$ cat src/rtl/pipe_ctrl_pkg.sv
// Shared types for the pipeline hazard/stall controller: FSM states and control bundles.
// Pure declarations; no timing or flow-control behaviour of its own.
package pipe_ctrl_pkg;

  typedef enum logic [1:0] {
    ST_RUN     = 2'd0,
    ST_FLUSH   = 2'd1,
    ST_MD_WAIT = 2'd2
  } state_t;

  typedef struct packed {
    logic pc_hold;
    logic if_dwrite;
    logic id_ex_flush;
    logic ex_hold;
  } ctl_t;

  localparam int WAIT_W = 8;

  localparam ctl_t CTL_IDLE = '{pc_hold: 1'b0, if_dwrite: 1'b0, id_ex_flush: 1'b0, ex_hold: 1'b0};
  // Held in reset: both pipeline registers see bubbles, nothing is frozen.
  localparam ctl_t CTL_RST  = '{pc_hold: 1'b0, if_dwrite: 1'b1, id_ex_flush: 1'b1, ex_hold: 1'b0};

endpackage

$ cat src/rtl/pipe_ctrl_if.sv
// Bundle between the pipeline datapath (master) and the stall controller (slave).
// Plain wires; the controller answers combinationally, no handshake.
interface pipe_ctrl_if;
  logic [4:0]  id_rs1;
  logic [4:0]  id_rs2;
  logic        id_useRs1;
  logic        id_useRs2;
  logic [4:0]  ex_rd;
  logic        ex_memRead;
  logic        ex_jump;
  logic        md_start;
  logic        md_done;
  logic        imem_ready;
  logic        pc_hold;
  logic        if_dWrite;
  logic        id_ex_flush;
  logic        ex_hold;
  logic        md_err;
  logic [31:0] stall_cnt;

  modport master (
    output id_rs1, id_rs2, id_useRs1, id_useRs2, ex_rd, ex_memRead,
           ex_jump, md_start, md_done, imem_ready,
    input  pc_hold, if_dWrite, id_ex_flush, ex_hold, md_err, stall_cnt
  );

  modport slave (
    input  id_rs1, id_rs2, id_useRs1, id_useRs2, ex_rd, ex_memRead,
           ex_jump, md_start, md_done, imem_ready,
    output pc_hold, if_dWrite, id_ex_flush, ex_hold, md_err, stall_cnt
  );
endinterface

$ cat src/rtl/pipe_ctrl_hazard_detect.sv
// Load-use comparator: flags an ID source that depends on a load still in EX.
// Purely combinational; no backpressure.
module hazard_detect (
  input  logic [4:0] rs1,
  input  logic [4:0] rs2,
  input  logic       use_rs1,
  input  logic       use_rs2,
  input  logic [4:0] ex_rd,
  input  logic       ex_mem_read,
  output logic       load_use
);

  // x0 is hardwired zero, so a load targeting it never creates a dependency.
  assign load_use = ex_mem_read && (ex_rd != 5'd0) &&
                    ((use_rs1 && (rs1 == ex_rd)) || (use_rs2 && (rs2 == ex_rd)));

endmodule

$ cat src/rtl/pipe_ctrl.sv
// Pipeline stall/flush controller (RUN/FLUSH/MD_WAIT); controls combinational, md_err/stall_cnt registered.
// No backpressure of its own: it is the source of pc_hold/ex_hold for the rest of the pipe.
module pipe_ctrl
  import pipe_ctrl_pkg::*;
#(
  parameter int MD_TIMEOUT = 64
) (
  input  logic         clk,
  input  logic         rst,
  pipe_ctrl_if.slave   bus
);

  localparam logic [WAIT_W-1:0] WAIT_LAST = WAIT_W'(MD_TIMEOUT - 1);

  state_t            state, state_nxt;
  logic [WAIT_W-1:0] wait_cnt, wait_nxt;
  logic              load_use;
  logic              md_err_nxt;
  ctl_t              ctl;

  hazard_detect u_hazard_detect (
    .rs1         (bus.id_rs1),
    .rs2         (bus.id_rs2),
    .use_rs1     (bus.id_useRs1),
    .use_rs2     (bus.id_useRs2),
    .ex_rd       (bus.ex_rd),
    .ex_mem_read (bus.ex_memRead),
    .load_use    (load_use)
  );

  always_comb begin
    state_nxt  = state;
    wait_nxt   = wait_cnt;
    md_err_nxt = 1'b0;
    ctl        = CTL_IDLE;
    case (state)
      ST_RUN: begin
        if (bus.ex_jump) begin
          ctl.if_dwrite   = 1'b1;
          ctl.id_ex_flush = 1'b1;
          state_nxt       = ST_FLUSH;
        end else if (bus.md_start) begin
          state_nxt = ST_MD_WAIT;
          wait_nxt  = '0;
        end else if (load_use) begin
          ctl.pc_hold     = 1'b1;
          ctl.id_ex_flush = 1'b1;
        end else if (!bus.imem_ready) begin
          ctl.pc_hold   = 1'b1;
          ctl.if_dwrite = 1'b1;
        end
      end
      // The instruction fetched behind the redirect is still in flight; squash it too.
      ST_FLUSH: begin
        ctl.if_dwrite = 1'b1;
        state_nxt     = ST_RUN;
      end
      ST_MD_WAIT: begin
        if (bus.md_done) begin
          state_nxt = ST_RUN;
        end else begin
          ctl.pc_hold = 1'b1;
          ctl.ex_hold = 1'b1;
          if (wait_cnt == WAIT_LAST) begin
            state_nxt  = ST_RUN;
            md_err_nxt = 1'b1;
          end else begin
            wait_nxt = wait_cnt + 8'd1;
          end
        end
      end
      default: state_nxt = ST_RUN;
    endcase
    if (rst) ctl = CTL_RST;
  end

  always_ff @(posedge clk or posedge rst) begin
    if (rst) begin
      state         <= ST_RUN;
      wait_cnt      <= '0;
      bus.md_err    <= 1'b0;
      bus.stall_cnt <= '0;
    end else begin
      state      <= state_nxt;
      wait_cnt   <= wait_nxt;
      bus.md_err <= md_err_nxt;
      if (ctl.pc_hold && (bus.stall_cnt != 32'hFFFF_FFFF))
        bus.stall_cnt <= bus.stall_cnt + 32'd1;
    end
  end

  assign bus.pc_hold     = ctl.pc_hold;
  assign bus.if_dWrite   = ctl.if_dwrite;
  assign bus.id_ex_flush = ctl.id_ex_flush;
  assign bus.ex_hold     = ctl.ex_hold;

endmodule
$ cat src/flat_wrapper.sv
// flat-port wrapper written by rule: the top's interface ports become plain ports
module pipe_ctrl_flat import pipe_ctrl_pkg::*;
#(
  parameter int MD_TIMEOUT = 64
)
  (clk, rst, bus_id_rs1, bus_id_rs2, bus_id_useRs1, bus_id_useRs2, bus_ex_rd, bus_ex_memRead, bus_ex_jump, bus_md_start, bus_md_done, bus_imem_ready, bus_pc_hold, bus_if_dWrite, bus_id_ex_flush, bus_ex_hold, bus_md_err, bus_stall_cnt);
  pipe_ctrl_if bus_i ();
  input  logic clk;
  input  logic rst;
  input wire logic [$bits(bus_i.id_rs1)-1:0] bus_id_rs1;
  input wire logic [$bits(bus_i.id_rs2)-1:0] bus_id_rs2;
  input wire logic [$bits(bus_i.id_useRs1)-1:0] bus_id_useRs1;
  input wire logic [$bits(bus_i.id_useRs2)-1:0] bus_id_useRs2;
  input wire logic [$bits(bus_i.ex_rd)-1:0] bus_ex_rd;
  input wire logic [$bits(bus_i.ex_memRead)-1:0] bus_ex_memRead;
  input wire logic [$bits(bus_i.ex_jump)-1:0] bus_ex_jump;
  input wire logic [$bits(bus_i.md_start)-1:0] bus_md_start;
  input wire logic [$bits(bus_i.md_done)-1:0] bus_md_done;
  input wire logic [$bits(bus_i.imem_ready)-1:0] bus_imem_ready;
  output wire logic [$bits(bus_i.pc_hold)-1:0] bus_pc_hold;
  output wire logic [$bits(bus_i.if_dWrite)-1:0] bus_if_dWrite;
  output wire logic [$bits(bus_i.id_ex_flush)-1:0] bus_id_ex_flush;
  output wire logic [$bits(bus_i.ex_hold)-1:0] bus_ex_hold;
  output wire logic [$bits(bus_i.md_err)-1:0] bus_md_err;
  output wire logic [$bits(bus_i.stall_cnt)-1:0] bus_stall_cnt;
  assign bus_i.id_rs1 = bus_id_rs1;
  assign bus_i.id_rs2 = bus_id_rs2;
  assign bus_i.id_useRs1 = bus_id_useRs1;
  assign bus_i.id_useRs2 = bus_id_useRs2;
  assign bus_i.ex_rd = bus_ex_rd;
  assign bus_i.ex_memRead = bus_ex_memRead;
  assign bus_i.ex_jump = bus_ex_jump;
  assign bus_i.md_start = bus_md_start;
  assign bus_i.md_done = bus_md_done;
  assign bus_i.imem_ready = bus_imem_ready;
  assign bus_pc_hold = bus_i.pc_hold;
  assign bus_if_dWrite = bus_i.if_dWrite;
  assign bus_id_ex_flush = bus_i.id_ex_flush;
  assign bus_ex_hold = bus_i.ex_hold;
  assign bus_md_err = bus_i.md_err;
  assign bus_stall_cnt = bus_i.stall_cnt;
  pipe_ctrl #(.MD_TIMEOUT(MD_TIMEOUT)) u_core (.clk(clk), .rst(rst), .bus(bus_i));
endmodule
$ cat config.mk
export PLATFORM = ihp-sg13g2
export DESIGN_NAME = pipe_ctrl_flat
export DESIGN_NICKNAME = d
export VERILOG_FILES = /design/src/rtl/pipe_ctrl_pkg.sv /design/src/rtl/pipe_ctrl_if.sv /design/src/rtl/pipe_ctrl_hazard_detect.sv /design/src/rtl/pipe_ctrl.sv /design/src/flat_wrapper.sv
export SDC_FILE = /design/constraint.sdc
export NUM_CORES = 1
export LEC_CHECK = 0
export BUFFER_PORTS_ARGS = -buffer_cell sg13g2_buf_2
export CORE_UTILIZATION = 39
export CTS_CLUSTER_SIZE = 8
export DETAILED_ROUTE_END_ITERATION = 8
export PLACE_DENSITY_LB_ADDON = 0.25
export SYNTH_ARGS = -nofsm -noshare
export SYNTH_HDL_FRONTEND = slang
export SYNTH_SLANG_ARGS = --single-unit
$ cat constraint.sdc
create_clock -name clk -period 3.1 [get_ports clk]
set_clock_uncertainty 0.15 [all_clocks]
set_input_delay 0.93 -clock clk [delete_from_list [all_inputs] [get_ports clk]]
set_output_delay 0.93 -clock clk [all_outputs]
set_load 0.1 [all_outputs]
* Word-level counts from Yosys, hierarchy flattened
Cells that the tools add are included.
** Storage, ports and cells
- Bits of input ports :: 24
- Logic and storage cells :: 55
- Register bits :: 43
** Cells by class
- Multiplexer cells :: 26
- Eq/ne operators :: 12
- Reduce and logical (&&, ||, !) cells :: 11
- $add $sub $neg :: 2
** Operator list (number)
- 32-bit by 1-bit adder with 32-bit output (second input constant) :: 1
- 8-bit two-way mux :: 4
- 32-bit != test (second input constant) :: 1
- 8-bit case mux with 2 select lines :: 1
- 2-bit two-way mux :: 6
- 5-bit == test :: 2
- 1-bit two-way mux :: 10
- 8-bit by 1-bit adder with 8-bit output (second input constant) :: 1
- 8-bit by 6-bit == test with 1-bit output (second input constant) :: 1
- 2-bit != test (second input constant) :: 4
- 1-bit logical AND :: 5
- 5-bit AND reduction :: 1
- 5-bit nonzero test :: 1
- 4-bit two-way mux :: 1
- 1-bit case mux with 2 select lines :: 2
- 2-bit case mux with 2 select lines :: 1
- 3-bit two-way mux :: 1
- 3-bit by 2-bit != test with 1-bit output (second input constant) :: 1
- 3-bit != test (second input constant) :: 1
- 2-bit by 1-bit == test with 1-bit output (second input constant) :: 1
- 2-bit == test (second input constant) :: 1
- 2-bit zero test :: 1
- 2-bit AND reduction :: 1
- 2-bit nonzero test :: 1
- 1-bit logical OR :: 1

* Depth between registers and ports, before layout
Gate-level depths: netlist of run 1.
- Word-level depth :: 10
- Mapped depth :: 8

* Modules after synthesis
A second synthesis of run 1 with hierarchy kept.
** Second synthesis, totals
- Cells, all modules :: 230
- Area total of the unflattened synthesis :: 4107.7 um^2
** Modules (own cells, without submodules)
- pipe_ctrl :: instances 1, area each 3868.2 um^2, cells each 213
- hazard_detect :: instances 1, area each 239.5 um^2, cells each 17

* Worst setup path before layout of run 1
OpenSTA, ideal clock, no wires.
- Kind :: input-to-output
- Start :: in rst
- End :: out bus_pc_hold
- Arrival time :: 2.496 ns
- Path buffers :: 2
- Stages :: 5
- Setup slack :: -0.476 ns
- Cells stage by stage :: nor3_1 nor2_1 o21ai_1 buf_2 buf_2
** On the way
- Cells in the longest elaborated chain, start to end :: 1
** RTL lines
- start, declared :: RTL line flat_wrapper.sv:9 : input logic rst;
- 4-bit two-way mux :: RTL line pipe_ctrl.sv:74 : if (rst) ctl = CTL_RST;
- end, declared :: RTL line flat_wrapper.sv:20 : output wire logic [$bits(bus_i.pc_hold)-1:0] bus_pc_hold;
No other way between the ends.

* Worst setup path in the final report of run 1
- Start :: in bus_ex_rd[2]
- End :: out bus_id_ex_flush
** On the way
- Cells in the longest elaborated chain, start to end :: 9
** RTL lines
- start, declared :: RTL line flat_wrapper.sv:14 : input wire logic [$bits(bus_i.ex_rd)-1:0] bus_ex_rd;
- 5-bit == test :: RTL line pipe_ctrl_hazard_detect.sv:15 : ((use_rs1 && (rs1 == ex_rd)) || (use_rs2 && (rs2 == ex_rd)));
- 1-bit logical AND :: RTL line pipe_ctrl_hazard_detect.sv:15
- 1-bit logical OR :: RTL line pipe_ctrl_hazard_detect.sv:15
- 1-bit logical AND (*) :: RTL line pipe_ctrl_hazard_detect.sv:14 : assign load_use = ex_mem_read && (ex_rd != 5'd0) &&
- 1-bit two-way mux (*) :: RTL line pipe_ctrl.sv:45 : end else if (load_use) begin
- 3-bit two-way mux (*) :: RTL line pipe_ctrl.sv:42 : end else if (bus.md_start) begin
- 2-bit two-way mux (*) :: RTL line pipe_ctrl.sv:38 : if (bus.ex_jump) begin
- 1-bit two-way mux (*) :: RTL line pipe_ctrl.sv:36 : case (state)
- 4-bit two-way mux (*) :: RTL line pipe_ctrl.sv:74
- end, declared :: RTL line flat_wrapper.sv:22 : output wire logic [$bits(bus_i.id_ex_flush)-1:0] bus_id_ex_flush;
Mark *: on every way between the ends. The rest lies on a longest branch, timed or not.

==> results of run 1 <==
-- cell families after synthesis --
group	Yosys count	share of synthesized area [%]
AO/OA/AOI/OAI	10	2.40
AND/OR/NAND/NOR	102	24.6
buffers and inverters	12	2.17
XOR/XNOR	44	15.9
flip-flops	43	52.6
multiplexers	5	2.27
-- flip-flops by register name (all words and copies together) (netlist names) --
signal	cells
u_core.wait_cnt	8
u_core.state	2
u_core.bus.stall_cnt	32
u_core.bus.md_err	1
-- layout make-up --
type,count,area (µm²)
clock buffers,9,131
clock inverters,5,27.2
fillers,595,5090
inverters,8,47.2
multi-input cells,161,1820
flip-flops and latches,43,2110
repair buffers,73,682
-- what timing repair did --
item / in CTS / in global routing
resized for setup: 0 / 1
endpoints found under the setup margin: 0 / 1
endpoints found under the hold margin: 0 / 0
-- path summary, 6_finish.rpt --
kind	startpoint	end	slack [ns]	cells after the start
worst max-delay path	bus_ex_rd[2]	bus_id_ex_flush	0.13	8
worst min-delay path	u_core.bus.stall_cnt[29]$_DFFE_PP0P_	u_core.bus.stall_cnt[29]$_DFFE_PP0P_	0.14	1
worst max register to register	u_core.state[1]$_DFFE_PP0P_	u_core.bus.stall_cnt[14]$_DFFE_PP0P_	1.37	8
worst min register to register	u_core.bus.stall_cnt[29]$_DFFE_PP0P_	u_core.bus.stall_cnt[29]$_DFFE_PP0P_	0.14	1
max in group asynchronous	rst	u_core.bus.stall_cnt[30]$_DFFE_PP0P_	1.33	5
min in group asynchronous	rst	u_core.bus.stall_cnt[26]$_DFFE_PP0P_	1.00	3
-- metal layers --
metal   share of wire, %  up-vias  routed length (µm)
Metal2                55      758                3830
Metal3                45       12                3120
Metal5                 0        -                   0
Metal4              0.66        0                  46
Metal1                 -      940                   -
-- power by group --
part	total, mW	internal [mW]	switching [mW]
Clock	0.236	0.111	0.124
Sequential	0.825	0.800	0.0243
Combinational	0.202	0.0567	0.145
Total	1.26	0.968	0.293
-- critical path, delay by kind of cell --
kind | cells | cell delay, ns
compound gates | 3 | 0.32
xor+xnor | 1 | 0.11
buf+inv | 2 | 0.23
simple gates | 2 | 0.31
-- per-stage QoR --
step | worst slack (ns) | hold WS, ns | utilization [%] | area [µm²] | setup TNS [ns]
6_report | 0.130 | 0.145 | 48.6 | 4810 | 0
5_1_grt | 0.0425 | 0.158 | 48.6 | 4810 | 0
3_3_place_gp | 0.0950 | 0.131 | 46.9 | 4650 | 0
3_5_place_dp | 0.0763 | 0.134 | 46.9 | 4650 | 0
4_1_cts | 0.0752 | 0.148 | 48.5 | 4810 | 0
2_1_floorplan | -0.109 | 0.140 | - | 4010 | -0.109
-- placed cells by master, fill, tap and decap left out, types with 2 or more instances in the layout --
| cell type | synthesis | final |
|---|---|---|
| sg13g2_buf_1 | 0 | 12 |
| sg13g2_or3_1 | 2 | 2 |
| sg13g2_buf_4 | 1 | 10 |
| sg13g2_buf_2 | 3 | 59 |
| sg13g2_a21oi_1 | 2 | 2 |
| sg13g2_dfrbpq_1 | 43 | 43 |
| sg13g2_xor2_1 | 12 | 12 |
| sg13g2_and3_1 | 5 | 5 |
| sg13g2_nand2b_1 | 5 | 5 |
| sg13g2_nor4_1 | 3 | 3 |
| sg13g2_o21ai_1 | 6 | 6 |
| sg13g2_nor3_1 | 3 | 2 |
| sg13g2_or4_1 | 2 | 2 |
| sg13g2_mux2_1 | 5 | 5 |
| sg13g2_nand3_1 | 21 | 21 |
| sg13g2_nand4_1 | 14 | 14 |
| sg13g2_and4_1 | 2 | 2 |
| sg13g2_xnor2_1 | 32 | 32 |
| sg13g2_nand2_1 | 12 | 12 |
| sg13g2_nor2_1 | 16 | 16 |
| sg13g2_or2_1 | 3 | 3 |
| sg13g2_inv_2 | 1 | 2 |
| sg13g2_inv_1 | 7 | 11 |
| sg13g2_and2_1 | 8 | 8 |
==> results.txt, run 1 <==
----------------------------------------------------
[Status]
  Run status ... finished, final reports clean

[Critical path]
  Critical path type ... input pin to primary output
  CP Cell Sequence ... buf_2 -> xor2_1 -> nor4_1 -> a22oi_1 -> or2_1 -> o21ai_1 -> a21o_1 -> buf_4
  Required time of the worst setup path ... 2.02 ns
  Largest fanout of any net on the critical path ... 3
  Largest stage delay, worst path ... 0.17 ns
  Nature of the critical path startpoint ... input pin
  Critical Path End Type ... primary output
  Crit path arrival time ... 1.89 ns
  CP max stage cell ... sg13g2_nor4_1

[Detailed routing]
  Number of remaining DRC errors ... 0
  Final wirelength ... 6990 µm
  Via density ... 5.72
  Remaining number of nets flagged by the antenna check after routing ... 0
  Routed length per instance ... around 23 µm
  Number of optimization iterations in the first detailed-route pass ... 4
  Iteration-0 DRC count of the detailed router ... 59
  Vias ... 1710

[Flow run]
  Number of violations of the max-capacitance limit ... 0

[STA]
  Count of final hold-check violations ... 0
  Setup-failing EPs final ... 0
  Final max-slew violation count ... 0
  Number of max-fanout violations in the final report ... 0
  Final worst-path cycle share ... approximately 96%
  RSZ-0062 raised after global routing ... false
  Top achievable clock speed ... 337 MHz
  Max-slew headroom ... roughly 87%
  Worst slew pin tran ... between 0.3 and 0.4 ns
  Period minus WS final ... 2.97 ns

[Placed design]
  Detail Placement HPWL ... roughly 5600 µm
  I/O Buffers ... 60
  Global placement routability congestion ... approximately 0.57
  Number of placed instances with taps included ... 285

[Logic synthesis]
  Largest area contributor in the netlist ... sg13g2_dfrbpq_1
  Number of warnings issued by yosys ... 1
  Top-area cell type share of the netlist area ... 52.6%
  Seq/Total Area, Yosys ... 52.6%
  Number of distinct library cell variants in the gate-level netlist after synthesis ... 31
  Synth cell count leaders ... sg13g2_dfrbpq_1, sg13g2_xnor2_1, sg13g2_nand3_1
  Syn Nets ... 240
  Top cells by area in the synthesized netlist ... sg13g2_dfrbpq_1, sg13g2_xnor2_1, sg13g2_nand3_1, sg13g2_xor2_1, sg13g2_nand4_1
  Flip-flop and latch count after synthesis ... 43
  Cell with the most instances after synthesis ... sg13g2_dfrbpq_1
  Mean post-synth cell area ... 18.5 µm²
  Gate count of the mapped netlist ... around 220
  Predominant post-synthesis flop cell ... sg13g2_dfrbpq_1
  Cell Area, Synth ... 4000 µm²

[Finish]
  Non-Filler Instances ... 299
  Number of antenna diodes ... 0
  Count of nets after finishing ... 320
  Area growth from synthesis to final layout ... 20.2%
  Fraction of layout cells with a size suffix above 1 ... between 20% and 30%

[Clock tree]
  Setup Buffers After CTS ... 0
  Clock latency at the later pin of the worst-skew pair ... 0.23 ns
  Max clock buf depth ... 2
  Clock tree from TritonCTS ... built
  Clk root buf ... sg13g2_buf_4
  CTS clk-pin slew, worst paths ... 0.04 ns
  Total number of clock tree sinks ... 43
  TritonCTS Buffers ... 9
  H-tree levels ... 3
  Hold Buf Count CTS ... 0

[Power and ir drop]
  Static leakage ... 341 nW
  IR drop worst, VDD ... between 4 and 5 mV
  Pwr Density ... 262 nW/µm²
  Overall power consumption ... about 1.3 mW

[Global routing]
  Metal2 layer usage reported by global route ... 13.9%
  Number of global-route vias before repair ... between 1500 and 2000
  Antenna violations before repair ... 0
  GR Util Metal4 ... 0%
  Routing layer with the top usage in global route ... Metal2
  Grt Metal3 use ... 8.76%
  Total routing usage reported by global routing ... under 10%
  Wire length of the first global-routing pass ... about 11000 µm
  Grt ovf ... 0
  Maximum number of pins on one net before global-route repair ... 9

[Hold path]
  Worst hold path class ... flip-flop to flip-flop

[Floorplanning]
  Die Outline Area ... 18600 µm²
  Die Y-Extent ... around 140 µm
  Tapcells inserted ... 0
  Starting utilization of the core area ... 40.4%
  Floorplan die width ... 136 µm
  Ports placed on the boundary ... 61
  Rows ... 26
  Core area ... 9910 µm²

----------------------------------------------------
Power figures use the tool's default switching activity.
==> run 2: changes to the inputs <==
==> constraint.sdc (replaced) <==
create_clock -name clk -period 3.3 [get_ports clk]
set_clock_uncertainty 0.15 [all_clocks]
set_input_delay 0.99 -clock clk [delete_from_list [all_inputs] [get_ports clk]]
set_output_delay 0.99 -clock clk [all_outputs]
set_load 0.1 [all_outputs]
==> run 2 against run 1 <==
Effect of this change: die area did not move; first-iteration DRC count rose by 37%; worst hold slack barely moved; critical path type unchanged; critical endpoint unchanged; largest cell class unchanged.
==> results.txt, run 2 (synthesis gave the netlist of run 1 again) <==
----------------------------------------------------
[Status]
  Run status ... finished, final reports clean

[Critical path]
  Largest stage delay, worst path ... 0.21 ns (+0.04 ns)
  Buffering stage count on the worst path with inverters included ... 2 (unchanged)
  Critical path type ... input pin to primary output
  Crit path arrival time ... 2.01 ns (+0.12 ns)
  CP max stage cell ... sg13g2_buf_2
  Crit path max-delay family ... compound AO/OA/AOI/OAI gates
  Nature of the critical path startpoint ... input pin
  Cell mode on critical path ... sg13g2_buf_2
  Largest fanout of any net on the critical path ... 3 (unchanged)
  Required time of the worst setup path ... 2.16 ns (+0.14 ns)
  CP Cell Sequence ... buf_2 -> xor2_1 -> nor4_1 -> a22oi_1 -> or2_1 -> o21ai_1 -> a21o_1 -> buf_2
  Critical Path End Type ... primary output

[Clock tree]
  CTS clk-pin slew, worst paths ... 0.04 ns (about the same)
  Number of gates resized after CTS ... 0 (unchanged)
  Max clock buf depth ... 2 (unchanged)
  Setup Buffers After CTS ... 0 (unchanged)
  Clk root buf ... sg13g2_buf_4
  Total number of clock tree sinks ... 43 (unchanged)
  H-tree levels ... 3 (unchanged)
  Clock tree from TritonCTS ... built
  Clock latency at the later pin of the worst-skew pair ... 0.23 ns (about the same)
  Hold Buf Count CTS ... 0 (unchanged)
  TritonCTS Buffers ... 9 (unchanged)

[Floorplanning]
  Tapcells inserted ... 0 (unchanged)
  Die Y-Extent ... 136 µm (unchanged)
  Die Outline Area ... 18600 µm² (unchanged)
  Starting utilization of the core area ... 40.4% (unchanged)
  Rows ... 26 (unchanged)
  Ports placed on the boundary ... 61 (unchanged)
  Floorplan die width ... 136 µm (unchanged)
  Core area ... 9910 µm² (unchanged)

[Finish]
  Most common library cell in the layout ignoring fill and taps ... sg13g2_buf_2
  Count of nets after finishing ... 320 (unchanged)
  Registers with the most flip-flops ... u_core.bus.stall_cnt x32, u_core.wait_cnt x8, u_core.state x2
  Non-Filler Instances ... 299 (unchanged)
  Number of flip-flops under the largest register name ... 32 (unchanged)
  Share of the core filled with cells in the final layout ... 48.5% (-0.055 points)
  Area growth from synthesis to final layout ... 20.0%
  Fraction of layout cells with a size suffix above 1 ... 26.4% (unchanged)
  Leading cell types in the layout, fill and taps excluded ... sg13g2_buf_2, sg13g2_dfrbpq_1, sg13g2_xnor2_1
  Largest register by flop count ... u_core.bus.stall_cnt
  Number of antenna diodes ... 0 (unchanged)

[STA]
  Setup-failing EPs final ... 0 (unchanged)
  Number of max-fanout violations in the final report ... 0 (unchanged)
  Final max-slew violation count ... 0 (unchanged)
  Count of final hold-check violations ... 0 (unchanged)
  Final worst-path cycle share ... 95.4%
  Top achievable clock speed ... approximately 320 MHz
  Period minus WS final ... roughly 3.1 ns
  Worst-case hold slack ... 0.145 ns (+0.000347 ns)
  Max-slew headroom ... 85.9% (-1.1 points)
  Worst slew pin tran ... 0.354 ns (+0.0274 ns)
  RSZ-0062 raised after global routing ... false

[Power and ir drop]
  Int Pwr ... 909 µW (-6.1%)
  Portion of total power attributed to the clock network ... 18.6% (about the same)
  Net switching power ... 274 µW (-6.6%)
  Pwr Density ... 246 nW/µm² (-6.1%)
  IR drop worst, VDD ... 2.28 mV (-53%)
  Static leakage ... 343 nW (+0.54%)
  Proportion of total power due to net switching ... 23.2% (-0.084 points)
  Share of power burned in combinational logic ... 16.0% (about the same)
  Sequential share of power ... 65.4% (about the same)
  Overall power consumption ... 1.18 mW (-6.2%)

[Global routing]
  Routing layer with the top usage in global route ... Metal2
  Total routing usage reported by global routing ... 5.42% (-0.10 points)
  Wire length of the first global-routing pass ... 11100 µm (-0.84%)
  Antenna violations before repair ... 0 (unchanged)
  Grt Metal3 use ... 8.72% (-0.039 points)
  Grt ovf ... 0 (unchanged)
  Maximum number of pins on one net before global-route repair ... 9 (unchanged)
  GR Util Metal4 ... 0% (unchanged)
  Metal2 layer usage reported by global route ... 13.5% (-0.41 points)
  Number of global-route vias before repair ... 1809 (+0.33%)

[Detailed routing]
  Number of remaining DRC errors ... 0 (unchanged)
  Iteration-0 DRC count of the detailed router ... 81 (+37%)
  Remaining number of nets flagged by the antenna check after routing ... 0 (unchanged)
  Via density ... 5.62 (-1.8%)
  Number of optimization iterations in the first detailed-route pass ... 4 (unchanged)
  Vias ... 1679 (-1.8%)
  Final wirelength ... 6960 µm (-0.49%)
  Routed length per instance ... 23.3 µm (-0.49%)

[Placed design]
  I/O Buffers ... 60 (unchanged)
  Global placement routability congestion ... 0.569 (unchanged)
  Number of placed instances with taps included ... 285 (unchanged)
  Detail Placement HPWL ... 5480 µm (-1.4%)

[Hold path]
  Worst hold path class ... flip-flop to flip-flop

[Flow run]
  Number of violations of the max-capacitance limit ... 0 (unchanged)

----------------------------------------------------
## run 2: layer usage
metal / vias to the layer above / wire length (µm)
Metal5: - / 0
Metal4: 0 / 66
Metal3: 15 / 3130
Metal2: 726 / 3770
Metal1: 938 / -
## run 2: metrics by stage
step | worst slack, ns | cell area, µm² | TNS (ns)
global route | 0.0570 | 4810 | 0
global placement | 0.175 | 4650 | 0
detailed placement | 0.165 | 4650 | 0
finish | 0.150 | 4810 | 0
CTS | 0.159 | 4810 | 0
floorplan | -0.0292 | 4010 | -0.0292
## run 2: power groups by stage
stage	sequential [mW]	clock [mW]	combinational [mW]
2_1_floorplan	0.862	0	0.0608
3_3_place_gp	0.784	0	0.189
3_5_place_dp	0.784	0	0.191
4_1_cts	0.776	0.228	0.191
5_1_grt	0.779	0.250	0.200
6_report	0.775	0.220	0.189
## run 2: worst reg2reg max path, stage by stage (launching register included)
cell,delay (ns)
sg13g2_dfrbpq_1,0.20
sg13g2_or3_1,0.18
sg13g2_or4_1,0.19
sg13g2_o21ai_1,0.09
sg13g2_buf_2,0.16
sg13g2_buf_1,0.19
sg13g2_buf_1,0.20
sg13g2_nand4_1,0.16
sg13g2_xnor2_1,0.11
## run 2: final timing paths
path | startpoint | to | slack, ns | cells after the start
setup / recovery | bus_ex_rd[2] | bus_id_ex_flush | 0.15 | 8
hold / removal | u_core.bus.stall_cnt[16]$_DFFE_PP0P_ | u_core.bus.stall_cnt[16]$_DFFE_PP0P_ | 0.15 | 1
setup reg to reg | u_core.state[1]$_DFFE_PP0P_ | u_core.bus.stall_cnt[10]$_DFFE_PP0P_ | 1.56 | 8
hold reg to reg | u_core.bus.stall_cnt[16]$_DFFE_PP0P_ | u_core.bus.stall_cnt[16]$_DFFE_PP0P_ | 0.15 | 1
max in group asynchronous | rst | u_core.bus.stall_cnt[31]$_DFFE_PP0P_ | 1.47 | 5
min in group asynchronous | rst | u_core.bus.stall_cnt[26]$_DFFE_PP0P_ | 1.07 | 3
## run 2: cell type report
class | instances | area, µm²
timing repair buffer | 73 | 677
fill | 588 | 5100
sequential | 43 | 2110
clock buffer | 9 | 131
clock inverter | 5 | 27.2
multi-input combinational | 161 | 1820
inverter | 8 | 47.2
==> run 3: changes to the inputs <==
--- a/config.mk
+++ b/config.mk
@@ -10,6 +10,7 @@
 export CTS_CLUSTER_SIZE = 8
 export DETAILED_ROUTE_END_ITERATION = 8
 export PLACE_DENSITY_LB_ADDON = 0.25
+export REMOVE_ABC_BUFFERS = 1
 export SYNTH_ARGS = -nofsm -noshare
 export SYNTH_HDL_FRONTEND = slang
 export SYNTH_SLANG_ARGS = --single-unit
==> run 3 against run 2 <==
Effect of this change: worst hold slack worse by 0.0022 ns; combinational power about the same; register-to-register slack worse by 0.05 ns; utilization down 0.16 points; critical path depth unchanged; first-iteration DRC count down 2.5%; sequential cell count unchanged; clock power up 2%; non-clock buffer count down 1; sequential power about the same.
==> results.txt, run 3 (synthesis gave the netlist of run 1 again) <==
----------------------------------------------------
[Critical path]
  Critical path type ... input pin to primary output
  Largest stage delay, worst path ... 0.21 ns (about the same)
  Critical register-to-register path endpoint ... u_core.bus.stall_cnt[14]$_DFFE_PP0P_
  Largest fanout of any net on the critical path ... 3 (unchanged)
  Critical Path End Type ... primary output
  Cell mode on critical path ... sg13g2_buf_2
  Crit path arrival time ... 2.00 ns (about the same)
  CP max stage cell ... sg13g2_buf_2
  Setup slack, reg-to-reg ... 1.51 ns (-0.05 ns)
  R2r startpoint ... u_core.state[1]$_DFFE_PP0P_
  Critical path destination ... bus_id_ex_flush
  Required time of the worst setup path ... 2.16 ns (about the same)
  R2r worst-path depth ... 8 (unchanged)
  Nature of the critical path startpoint ... input pin
  CP Cell Sequence ... buf_2 -> xor2_1 -> nor4_1 -> a22oi_1 -> or2_1 -> o21ai_1 -> a21o_1 -> buf_2
  Worst setup path start ... bus_ex_rd[0]

[Detailed routing]
  Routed length per instance ... 24.4 µm (+4.9%)
  Via density ... 5.76 (+2.6%)
  Metal2 wire length ... 3790 µm (+0.58%)
  Number of remaining DRC errors ... 0 (unchanged)
  Wire length on Metal4 ... 35 µm (-47%)
  Sum of Metal3 wire segment lengths after detailed routing ... 3450 µm (+10%)
  Vias ... 1717 (+2.3%)
  Final wirelength ... 7280 µm (+4.6%)
  Remaining number of nets flagged by the antenna check after routing ... 0 (unchanged)
  Number of optimization iterations in the first detailed-route pass ... 4 (unchanged)
  Iteration-0 DRC count of the detailed router ... 79 (-2.5%)

[Clock tree]
  TritonCTS Buffers ... 9 (unchanged)
  Max clock buf depth ... 2 (unchanged)
  Clock latency at the later pin of the worst-skew pair ... 0.23 ns (about the same)
  Number of gates resized after CTS ... 0 (unchanged)
  Total number of clock tree sinks ... 43 (unchanged)
  Clock tree from TritonCTS ... built
  Hold Buf Count CTS ... 0 (unchanged)
  Clk root buf ... sg13g2_buf_4
  Setup Buffers After CTS ... 0 (unchanged)
  H-tree levels ... 3 (unchanged)
  CTS clk-pin slew, worst paths ... 0.04 ns (about the same)

[Finish]
  Number of flip-flops under the largest register name ... 32 (unchanged)
  Largest register by flop count ... u_core.bus.stall_cnt
  Non-Filler Instances ... 298 (-0.33%)
  Registers with the most flip-flops ... u_core.bus.stall_cnt x32, u_core.wait_cnt x8, u_core.state x2
  Fraction of layout cells with a size suffix above 1 ... 25.8% (-0.58 points)
  Share of the core filled with cells in the final layout ... 48.4% (-0.16 points)
  Total non-filler cell area in the finished layout ... 4790 µm² (-0.34%)
  Number of antenna diodes ... 0 (unchanged)
  Most common library cell in the layout ignoring fill and taps ... sg13g2_buf_2
  Filler cell count in the final layout ... 588 (unchanged)
  Leading cell types in the layout, fill and taps excluded ... sg13g2_buf_2, sg13g2_dfrbpq_1, sg13g2_xnor2_1
  Combined flip-flop and latch cell area ... 2110 µm² (unchanged)
  Area growth from synthesis to final layout ... 19.6%
  Area of the multi-input gates ... 1810 µm² (-0.40%)
  Count of nets after finishing ... 319 (-0.31%)

[Floorplanning]
  Starting utilization of the core area ... 40.4% (unchanged)
  Tapcells inserted ... 0 (unchanged)
  Rows ... 26 (unchanged)
  Die Y-Extent ... 136 µm (unchanged)
  Core area ... 9910 µm² (unchanged)
  Floorplan die width ... 136 µm (unchanged)
  Ports placed on the boundary ... 61 (unchanged)
  Die Outline Area ... 18600 µm² (unchanged)

[Placed design]
  I/O Buffers ... 60 (unchanged)
  Area of placed instances ... 4630 µm² (-0.35%)
  Detail Placement HPWL ... 5730 µm (+4.6%)
  Number of placed instances with taps included ... 284 (-0.35%)
  Global placement routability congestion ... 0.579 (+1.8%)

[Hold path]
  Hold depth ... 1 (unchanged)
  HP Start ... u_core.bus.stall_cnt[24]$_DFFE_PP0P_
  Worst hold path class ... flip-flop to flip-flop

[Power and ir drop]
  Pwr Density ... 248 nW/µm² (+0.58%)
  Static leakage ... 341 nW (-0.65%)
  IR drop worst, VDD ... 3.24 mV (+42%)

[STA]
  Period minus WS final ... 3.14 ns (-0.00547 ns)
  Setup-failing EPs final ... 0 (unchanged)
  Number of max-fanout violations in the final report ... 0 (unchanged)
  Worst-case hold slack ... 0.143 ns (-0.00216 ns)
  Max-slew headroom ... 88.1% (+2.2 points)
  Top achievable clock speed ... 318 MHz (+0.17%)
  Count of final hold-check violations ... 0 (unchanged)
  RSZ-0062 raised after global routing ... false
  Final max-slew violation count ... 0 (unchanged)
  Final worst-path cycle share ... 95.3% (-0.17 points)
  Worst slew pin tran ... 0.298 ns (-0.0560 ns)

[Status]
  Run status ... finished, final reports clean

[Global routing]
  Maximum number of pins on one net before global-route repair ... 9 (unchanged)
  Antenna violations before repair ... 0 (unchanged)
  Wire length of the first global-routing pass ... 11900 µm (+6.4%)
  Grt ovf ... 0 (unchanged)
  Total routing usage reported by global routing ... 5.89% (+0.48 points)
  Number of global-route vias before repair ... 1863 (+3.0%)

[Flow run]
  Number of violations of the max-capacitance limit ... 0 (unchanged)

----------------------------------------------------
-- run 3: critical path, delay by kind of cell --
family | cells | cell delay (ns)
AOI/OAI and AO/OA | 3 | 0.31
xor gates and xnor gates | 1 | 0.11
and+or+nand+nor | 2 | 0.30
buffers and inverters | 2 | 0.29
-- run 3: cell type report --
class                           count  share of cell area (%)
Multi-Input combinational cell    161                    37.8
Inverter                            8                   0.947
Clock inverter                      5                   0.568
Timing Repair Buffer               72                    14.0
Clock buffer                        9                    2.73
Sequential cell                    43                    44.0
-- run 3: how the worst min path moves through the flow --
stage | endpoint | slack, ns
finish | u_core.bus.stall_cnt[24]$_DFFE_PP0P_ | 0.14
CTS | u_core.bus.stall_cnt[25]$_DFFE_PP0P_ | 0.15
detailed placement | u_core.bus.stall_cnt[24]$_DFFE_PP0P_ | 0.14
floorplan | u_core.wait_cnt[2]$_DFFE_PP0P_ | 0.14
global placement | u_core.bus.stall_cnt[6]$_DFFE_PP0P_ | 0.13
global route | u_core.bus.stall_cnt[20]$_DFFE_PP0P_ | 0.16
-- run 3: report_power, final --
group	switching, mW	internal, mW
Clock	0.119	0.105
Sequential	0.0233	0.752
Combinational	0.136	0.0525
-- run 3: metrics by stage --
stage | setup TNS, ns | power [mW] | worst slack, ns
2_1_floorplan | -11.50 | 0.921 | -0.731
3_3_place_gp | 0 | 0.972 | 0.169
3_5_place_dp | 0 | 0.975 | 0.153
4_1_cts | 0 | 1.20 | 0.149
5_1_grt | 0 | 1.23 | 0.0753
6_report | 0 | 1.19 | 0.156
-- run 3: per-layer routing --
metal	vias to the layer above	share of wire [%]	track usage [%]
Metal1	940	-	-
Metal2	765	52	14.0
Metal3	12	47	9.99
Metal4	0	0.48	0
Metal5	-	0	0
